===== config.mk =====
export PLATFORM = ihp-sg13g2
export DESIGN_NAME = fxp_arith_unit
export DESIGN_NICKNAME = d
export VERILOG_FILES = /design/src/rtl/fxp_arith_unit.sv
export SDC_FILE = /design/constraint.sdc
export NUM_CORES = 1
export LEC_CHECK = 0
export ABC_AREA = 1
export ABC_CLOCK_PERIOD_IN_PS = 4400
export BUFFER_PORTS_ARGS = -buffer_cell sg13g2_buf_4
export CELL_PAD_IN_SITES_DETAIL_PLACEMENT = 1
export CELL_PAD_IN_SITES_GLOBAL_PLACEMENT = 2
export CORE_MARGIN = 24
export CORE_UTILIZATION = 35
export DETAILED_ROUTE_END_ITERATION = 10
export GPL_TIMING_DRIVEN = 0
export PLACE_DENSITY = 0.84
export SLEW_MARGIN = 20
export SYNTH_ARGS = -nofsm -noshare
export SYNTH_HDL_FRONTEND = slang
export SYNTH_SLANG_ARGS = --single-unit

===== constraint.sdc =====
create_clock -name clk -period 4.4 [get_ports clk]
set_clock_uncertainty 0.05 [all_clocks]
set_input_delay 0.44 -clock clk [delete_from_list [all_inputs] [get_ports clk]]
set_output_delay 0.44 -clock clk [all_outputs]
set_load 0.02 [all_outputs]

===== src/rtl/fxp_arith_unit.sv =====
// -----------------------------------------------------------------------------
// fxp_arith_unit
// Registered signed fixed-point arithmetic unit (add / multiply / divide) on
// two's-complement Q(DATA_WIDTH-FIXED_PNT).(FIXED_PNT) operands, shared behind
// one start/busy/data_ready handshake.
//
// Ports:
//   clk          clock, rising edge
//   rst_n        asynchronous active-low reset
//   start        request, sampled only while busy=0
//   op           00 add, 01 mult, 10 div, 11 treated as add
//   num1, num2   signed operands (dividend / divisor for div)
//   result       signed result, held until the next completion
//   overflow     true result above max positive
//   underflow    true result below min negative
//   div_by_zero  last completed div had num2 == 0
//   busy         division in progress
//   data_ready   one-cycle pulse aligned with each result update
//
// Build option:
//   FXP_SATURATE_EN  when defined, out-of-range results clamp to max positive /
//                    min negative; otherwise they wrap to the low DATA_WIDTH
//                    bits. Divide-by-zero results are saturated in both builds.
//
// Add and mult complete at the accept edge. Div runs a restoring divider on
// magnitudes, one quotient bit per cycle for DATA_WIDTH+FIXED_PNT cycles, and
// completes one edge later with the sign applied.
// -----------------------------------------------------------------------------
`timescale 1ns/1ps
module fxp_arith_unit #(
    parameter int DATA_WIDTH = 16,
    parameter int FIXED_PNT  = 8
) (
    input  logic                  clk,
    input  logic                  rst_n,
    input  logic                  start,
    input  logic [1:0]            op,
    input  logic [DATA_WIDTH-1:0] num1,
    input  logic [DATA_WIDTH-1:0] num2,
    output logic [DATA_WIDTH-1:0] result,
    output logic                  overflow,
    output logic                  underflow,
    output logic                  div_by_zero,
    output logic                  busy,
    output logic                  data_ready
);
    localparam int DW = DATA_WIDTH;
    localparam int N  = DATA_WIDTH + FIXED_PNT;   // divider iterations
    localparam int CW = $clog2(N + 1);
    localparam int XW = 2 * DATA_WIDTH + 1;       // wide enough for any true result
    localparam logic [DW-1:0] MAX_POS = {1'b0, {(DW-1){1'b1}}};
    localparam logic [DW-1:0] MIN_NEG = {1'b1, {(DW-1){1'b0}}};

    typedef enum logic {
        S_IDLE = 1'b0,
        S_DIV  = 1'b1
    } state_t;

    state_t r_state;
    state_t w_state_next;

    logic [DW-1:0] r_result;
    logic          r_overflow;
    logic          r_underflow;
    logic          r_div_by_zero;
    logic          r_data_ready;

    // divider state
    logic [DW-1:0] r_rem;
    logic [DW-1:0] r_dvsr;
    logic [N-1:0]  r_quo;       // dividend bits shift out the top, quotient bits shift in
    logic          r_neg;
    logic          r_n1_neg;
    logic          r_dz;
    logic [CW-1:0] r_cnt;

    logic w_accept;
    logic w_div_done;
    assign w_accept   = start && (r_state == S_IDLE);
    assign w_div_done = (r_state == S_DIV) && (r_cnt == CW'(N));

    // ---------------- add / mult ----------------
    logic signed [DW:0]      w_sum;
    logic signed [2*DW-1:0]  w_n1_x;
    logic signed [2*DW-1:0]  w_n2_x;
    logic signed [2*DW-1:0]  w_prod;
    logic signed [2*DW-1:0]  w_prod_sh;
    logic signed [XW-1:0]    w_add_x;
    logic signed [XW-1:0]    w_mul_x;

    assign w_sum     = $signed({num1[DW-1], num1}) + $signed({num2[DW-1], num2});
    assign w_n1_x    = {{DW{num1[DW-1]}}, num1};
    assign w_n2_x    = {{DW{num2[DW-1]}}, num2};
    assign w_prod    = w_n1_x * w_n2_x;               // exact: |product| <= 2^(2*DW-2)
    assign w_prod_sh = w_prod >>> FIXED_PNT;          // floor rounding
    assign w_add_x   = {{(XW-DW-1){w_sum[DW]}}, w_sum};
    assign w_mul_x   = {w_prod_sh[2*DW-1], w_prod_sh};

    // ---------------- divider ----------------
    logic [DW-1:0] w_abs1;
    logic [DW-1:0] w_abs2;
    logic [DW:0]   w_rem_sh;
    logic          w_ge;
    logic [DW-1:0] w_rem_diff;
    logic [XW-1:0] w_q_x;
    logic signed [XW-1:0] w_div_x;

    assign w_abs1     = num1[DW-1] ? (-num1) : num1;  // -MIN_NEG reads correctly as unsigned
    assign w_abs2     = num2[DW-1] ? (-num2) : num2;
    assign w_rem_sh   = {r_rem, r_quo[N-1]};
    assign w_ge       = (w_rem_sh >= {1'b0, r_dvsr});
    // When w_ge holds the difference is below the divisor, so low bits suffice.
    assign w_rem_diff = w_rem_sh[DW-1:0] - r_dvsr;
    assign w_q_x      = {{(XW-N){1'b0}}, r_quo};
    assign w_div_x    = r_neg ? -w_q_x : w_q_x;

    // ---------------- range check / result formatting ----------------
    logic signed [XW-1:0] w_true_x;
    logic                 w_ov;
    logic                 w_un;
    logic [DW-1:0]        w_res;

    always_comb begin
        w_true_x = w_add_x;
        if (r_state == S_DIV) begin
            w_true_x = w_div_x;
        end else if (op == 2'b01) begin
            w_true_x = w_mul_x;
        end
    end

    // In range iff every bit from DW-1 upward equals the sign bit.
    assign w_ov = !w_true_x[XW-1] &&  (|w_true_x[XW-2:DW-1]);
    assign w_un =  w_true_x[XW-1] && !(&w_true_x[XW-2:DW-1]);

`ifdef FXP_SATURATE_EN
    assign w_res = w_ov ? MAX_POS : (w_un ? MIN_NEG : w_true_x[DW-1:0]);
`else
    assign w_res = w_true_x[DW-1:0];
`endif

    // ---------------- control FSM ----------------
    always_ff @(posedge clk or negedge rst_n) begin
        if (!rst_n) begin
            r_state <= S_IDLE;
        end else begin
            r_state <= w_state_next;
        end
    end

    always_comb begin
        w_state_next = r_state;
        case (r_state)
            S_IDLE:  if (w_accept && (op == 2'b10)) w_state_next = S_DIV;
            S_DIV:   if (w_div_done) w_state_next = S_IDLE;
            default: w_state_next = S_IDLE;
        endcase
    end

    // ---------------- datapath registers ----------------
    always_ff @(posedge clk or negedge rst_n) begin
        if (!rst_n) begin
            r_result      <= '0;
            r_overflow    <= 1'b0;
            r_underflow   <= 1'b0;
            r_div_by_zero <= 1'b0;
            r_data_ready  <= 1'b0;
            r_rem         <= '0;
            r_dvsr        <= '0;
            r_quo         <= '0;
            r_neg         <= 1'b0;
            r_n1_neg      <= 1'b0;
            r_dz          <= 1'b0;
            r_cnt         <= '0;
        end else begin
            r_data_ready <= 1'b0;
            if (w_accept) begin
                if (op == 2'b10) begin
                    r_rem    <= '0;
                    r_quo    <= {w_abs1, {FIXED_PNT{1'b0}}};
                    r_dvsr   <= w_abs2;
                    r_neg    <= num1[DW-1] ^ num2[DW-1];
                    r_n1_neg <= num1[DW-1];
                    r_dz     <= (num2 == '0);
                    r_cnt    <= '0;
                end else begin
                    r_result      <= w_res;
                    r_overflow    <= w_ov;
                    r_underflow   <= w_un;
                    r_div_by_zero <= 1'b0;
                    r_data_ready  <= 1'b1;
                end
            end else if (r_state == S_DIV) begin
                if (w_div_done) begin
                    if (r_dz) begin
                        // quotient is meaningless here; saturate by dividend sign
                        r_result    <= r_n1_neg ? MIN_NEG : MAX_POS;
                        r_overflow  <= !r_n1_neg;
                        r_underflow <= r_n1_neg;
                    end else begin
                        r_result    <= w_res;
                        r_overflow  <= w_ov;
                        r_underflow <= w_un;
                    end
                    r_div_by_zero <= r_dz;
                    r_data_ready  <= 1'b1;
                end else begin
                    r_rem <= w_ge ? w_rem_diff : w_rem_sh[DW-1:0];
                    r_quo <= {r_quo[N-2:0], w_ge};
                    r_cnt <= r_cnt + CW'(1);
                end
            end
        end
    end

    assign result      = r_result;
    assign overflow    = r_overflow;
    assign underflow   = r_underflow;
    assign div_by_zero = r_div_by_zero;
    assign data_ready  = r_data_ready;
    assign busy        = (r_state == S_DIV);

endmodule


[After elaboration in Yosys (flattened, before gate mapping)]
Index checks and enable logic that the tools add are counted.
Storage, ports and cells
  flip-flop bits (word level): 85
  latch bits: 0
  RAM bits: 0
  ROM bits: 0
  output and inout bits: 21
  logic and storage cells: 90
  memories: 0
Operators by class
  $add $sub $neg: 6
  $mul: 1
  divide/modulo/power cells: 0
  $lt $le $gt $ge: 1
  equality and inequality tests: 6
  shifts and indexed selects: 0
  muxes and demuxes: 45
  bitwise gates (word level): 2
  reduce and logical (&&, ||, !) cells: 16
Operators by type and width (number)
  $mux W16: 13
  $mux W33: 3
  $mux W24: 4
  $neg A24 Y33: 1
  $mul A16 B16 Y32: 1
  $neg A16 Y16: 2
  $mux W1: 20
  $mux W5: 4
  $add A16 B16 Y17: 1
  $ge A17 B16 Y1: 1
  $reduce_and A17 Y1: 1
  $reduce_or A17 Y1: 1
  $logic_not A16 Y1: 1
  $sub A16 B16 Y16: 1
  $reduce_and A3 Y1: 2
  $add A5 B1 Y5 const B: 1
  $eq A5 B5 Y1 const B: 1
  $logic_and A1 B1 Y1: 5
  $ne A2 B2 Y1 const B: 2
  $reduce_bool A2 Y1: 2
  $logic_not A1 Y1: 3
  $eq A2 B1 Y1 const B: 1
  $eq A2 B2 Y1 const B: 1
  $ne A2 B1 Y1 const B: 1
  other kinds (4): 4

[Logic depth before layout (Yosys ltp)]
  word-level depth: 10
  mapped depth: 57
  mapped depth without buffers: 56

[Least setup slack after synthesis]
OpenSTA, ideal clock, no wires.
  path type: input to register
  start: input num1[0]
  end: register r_underflow, in the netlist underflow
  arrival time: 3.977 ns
  data required time: 4.231 ns
  path slack: 0.254 ns
  stages on the path: 42
  buffers on the path: 2
  path through: buf_4 -> buf_2 -> inv_2 -> nand2_1 -> xor2_1 -> xnor2_1 -> xnor2_1 -> xnor2_1 -> xor2_1 -> xor2_1 -> xor2_1 -> xor2_1 -> xor2_1 -> xor2_1 -> xor2_1 -> xnor2_1 -> nand2b_1 -> and2_1 -> [... 6 more ...] -> nand2_2 -> nand3_1 -> nand2_2 -> nand2_2 -> nand2_2 -> nand3_1 -> nand3_1 -> nand3_1 -> nand2_1 -> nand2_2 -> nand2_2 -> nand2_2 -> nand2_2 -> nand2_2 -> nand2_1 -> nand2_2 -> nand3_1 -> nand2_2
Between the ends
  word-level cells in the longest chain between the ends: 10
  elaborated cells between the ends (all ways): 12
Ends and longest elaborated chain
  from (decl): line 38  | input logic [DATA_WIDTH-1:0] num1,
  $mul A16 B16 Y32 or $add A16 B16 Y17 (tied branches): line 94, 91
  $mux W33 *: line 127  | end else if (op == 2'b01) begin
  $mux W33 *: line 125  | if (r_state == S_DIV) begin
  $reduce_and A17 Y1: line 134  | assign w_un = w_true_x[XW-1] && !(&w_true_x[XW-2:DW-1]);
  $logic_not A1 Y1: line 134
  $logic_and A1 B1 Y1 *: line 134
  $mux W1: line 195  | if (r_dz) begin
  $mux W1: line 194  | if (w_div_done) begin
  $mux W1: line 193  | end else if (r_state == S_DIV) begin
  $mux W1 *: line 177  | if (w_accept) begin
  to (signal assigned): line 189  | r_underflow <= w_un;
  to (signal assigned): line 199  | r_underflow <= r_n1_neg;
  to (signal assigned): line 203  | r_underflow <= w_un;
  to (decl): line 64  | logic r_underflow;
Every way passes the cells marked *; elsewhere a longest branch is shown, timed or not. The select of a mux whose other input is x is not followed.
A chain may end at the register's enable or synchronous reset.

[Worst setup path in the final report]
  start: input num2[5]
  end: register r_underflow, in the netlist underflow
Between the ends
  word-level cells in the longest chain between the ends: 10
  elaborated cells between the ends (all ways): 12
Ends and longest elaborated chain
  from (decl): line 39  | input logic [DATA_WIDTH-1:0] num2,
  $mul A16 B16 Y32 or $add A16 B16 Y17 (tied branches): line 94, 91
  $mux W33 *: line 127
  $mux W33 *: line 125
  $reduce_and A17 Y1: line 134
  $logic_not A1 Y1: line 134
  $logic_and A1 B1 Y1 *: line 134
  $mux W1: line 195
  $mux W1: line 194
  $mux W1: line 193
  $mux W1 *: line 177
Marked as above.

==> results.md <==
* H-Tree Level Count at 4
* Sequential-to-total area share from yosys stat at 0.1375
* Metal3 WL at approximately 42000 um
* Worst setup margin at -0.7125 ns
* Ys flop type: dfrbpq_1
* CTS hold repair buffers at 0
* Total grt overflow at 0
* RD Place Congestion at around 0.49
* Post-route cell area at ~0.036 mm^2
* Vias/cell at slightly above 6
* Metal4 WL post-DR at approximately 7000 um
* # rows at 77
* TritonRoute pass-1 iters at 5
* Fill count at between 6k and 7k
* First-pass GRT wire length at 148700 um
* Die Height at between 300 and 400 um
* Failing checks: fanout limit, setup timing
* Synth warnings at 1
* Metal2 Wirelength at just under 50000 um
* Placed Area at approximately 0.032 mm^2
* Compound-cell area share of the yosys netlist at 0.1667
* Critical Path AT at 5.16 ns
* Largest family of logic cells by synthesized area: simple AND/OR/NAND/NOR gates
* CTS Root Cell: buf_16
* Initial DRC Count at slightly below 1k
* Max Used Layer: Metal5
* Slew @ Worst Pin at around 0.35 ns
* CP Capture Type: flip-flop
* Fin. Hold Viols at 0
* Clock sink total at 85
* Final Max Slew Viols at 0
* Hold Path Class: flip-flop to flip-flop
* Largest net degree at the start of global routing at 17
* Library cells used by synthesis at 31
* Slowest-stage cell, CP: xor2_1
* Total length of routed wires at 97840 um
* Post-route ant nets at 0
* Die area at approximately 0.12 mm^2
* Slew headroom at 0.8615
* Die width at 342.1 um
* Maxcap violations at 0
* Mean Syn Cell Area at 10.68 um^2
* Initial antenna violation count at 1
* CTS clk-pin slew, worst paths at around 0.020 ns
* Startpoint class of the critical path: input port
* Top Ports at 58
* Mapped Area at approximately 0.03 mm^2
* Synthesis-to-finish area growth at 19.65%
* Port Buffers at 34
* Period utilization at 1.162
* Initial Util at 0.3541
* CP dominant cell by count: nand2_2
* Worst-skew pair later-pin latency at 0.21 ns
* Max-fanout violation count at 1
* Final setup fails at 8
* Xor/xnor share of the synthesized area at 0.2608
* Synthesized instance count at 2836
* TritonCTS clock tree: built
* Critical path class: input port to flip-flop
* Diodes inserted at 0
* Crit path max fanout at 8
* DR vias at between 15k and 20k
* Worst stage delay on the critical path at approximately 0.24 ns
* Vias in the first global route at just over 20k
* Status: complete, but fails checks
* Clock buffer depth at 2
* Simple-Gate Fraction of Synth Area at 0.3298
* Total GRT Usage at 0.1089
* Post-detail-place hpwl at around 76000 um
* Routed wire per std cell at about 30 um
* Cts bufs inserted at 17
* N_taps at 0
* Synth Register Bits at 85
* Post-Syn Nets at between 2k and 3k
* Fmax at about 200 MHz
* Post-synthesis mux area share at 0.0005993
* Layout Nets at around 3.3k
* Period minus WS final at 5.113 ns
* Share of cells above drive strength 1 at 0.1051
* RSZ-0062 raised after global routing: yes
* Worst Path Required at ~4.5 ns
* # DRC at 0
* Core box area at roughly 0.086 mm^2
* Post-place setup slack at -1.244 ns
[repair_timing]
| item | 4_1_cts | 5_1_grt |
|---|---|---|
| pin swaps | 124 | 117 |
| endpoints found under the setup margin | 6 | 15 |
| gates resized for setup | 212 | 80 |
| setup buffers | 327 | 82 |
[cell usage after synthesis (2+ instances only)]
cell type | number | area share
nand2_1 | 536 | 0.13
inv_1 | 303 | 0.054
xnor2_1 | 286 | 0.14
nor2_1 | 261 | 0.063
xor2_1 | 258 | 0.12
a21oi_1 | 248 | 0.074
o21ai_1 | 159 | 0.048
nand3_1 | 130 | 0.039
buf_1 | 89 | 0.021
dfrbpq_1 | 85 | 0.14
and2_1 | 72 | 0.022
nand2b_1 | 72 | 0.022
a21o_1 | 71 | 0.030
nor2b_1 | 52 | 0.016
nand2_2 | 45 | 0.016
a22oi_1 | 39 | 0.014
nor3_1 | 33 | 0.0099
nand3b_1 | 24 | 0.010
buf_2 | 18 | 0.0054
buf_8 | 16 | 0.012
buf_4 | 12 | 0.0058
or2_1 | 7 | 0.0021
inv_2 | 6 | 0.0014
nor4_1 | 3 | 0.0011
a221oi_1 | 2 | 0.00096
buf_16 | 2 | 0.0030
inv_4 | 2 | 0.00072
nand2b_2 | 2 | 0.00096
[logic make-up (layout without fill, tap and decap cells)]
group                     count (synthesis)  after routing
and+or+nand+nor                        1239           1239
xor gates and xnor gates                544            544
AOI/OAI and AO/OA                       519            519
buffers and inverters                   448            922
DFF                                      85             85
muxes                                     1              1
[metal layers]
metal   GRT usage  vias up
Metal1          -     9917
Metal2     0.2583     9295
Metal3     0.1699      754
Metal4    0.01796       17
Metal5          0        -
[metrics by stage]
stage / std cells / util / TNS [ns] / hold WS (ns)
2_1_floorplan: 2836 / - / 0 / 0.2127
3_3_place_gp: 2870 / 0.3599 / -1.314 / 0.2296
3_5_place_dp: 2989 / 0.3700 / -4.783 / 0.2360
4_1_cts: 3343 / 0.4213 / -1.654 / 0.2437
5_1_grt: 3310 / 0.4237 / -6.366 / 0.2644
6_report: 3310 / 0.4237 / -2.942 / 0.2402
[sequential cells by signal (all words and copies together) (netlist names)]
signal / flops
r_quo: 24
r_dvsr: 16
r_rem: 16
result: 16
r_cnt: 5
busy: 1
data_ready: 1
div_by_zero: 1
overflow: 1
r_dz: 1
r_n1_neg: 1
r_neg: 1
underflow: 1
[cell type report]
cell class	count	area, um^2	share of cell area
repair buffers	447	4445	0.1227
flip-flops and latches	85	4164	0.1150
multi-input cells	2303	23290	0.6429
inverters	311	1738	0.04798
clock buffers	17	771.1	0.02129
plain buffers	136	1758	0.04853
clock inverters	11	59.88	0.001653
[placed cells by master, fill, tap and decap left out, types with 4 or more instances in the layout]
master,n
nor3_1,33
dfrbpq_1,85
nand2b_1,69
nor2_2,9
buf_4,70
nor2b_2,4
inv_1,307
nor2_1,253
nand3_1,130
and2_1,71
nor2b_1,48
nand2_1,487
or2_1,7
a21oi_1,231
a21oi_2,17
xnor2_1,286
inv_2,12
a22oi_1,39
nand3b_1,24
nand2_2,94
buf_8,39
nand2b_2,5
buf_1,398
a21o_1,71
o21ai_1,159
buf_16,36
xor2_1,258
buf_2,57
[path summary, 6_finish.rpt]
kind                           start    endpoint  slack (ns)  cells past startpoint
max in group asynchronous      rst_n  r_dvsr[10]        2.92                      5
max reg2reg                r_quo[23]    r_rem[6]        0.62                     31
min                         r_rem[4]    r_rem[4]        0.24                      2
max                          num2[5]   underflow       -0.71                     51
min reg2reg                 r_rem[4]    r_rem[4]        0.24                      2
min in group asynchronous      rst_n    r_rem[4]        0.58                      2
[critical path: cells and delay by family]
kind / cells / cell delay, ns
XOR/XNOR: 7 / 0.99
AO/OA/AOI/OAI: 2 / 0.30
AND/OR/NAND/NOR: 34 / 2.66
buffers and inverters: 8 / 0.72
Power is not shown: default switching activity piles up to over one toggle a cycle in this logic, so the estimate is an artifact.
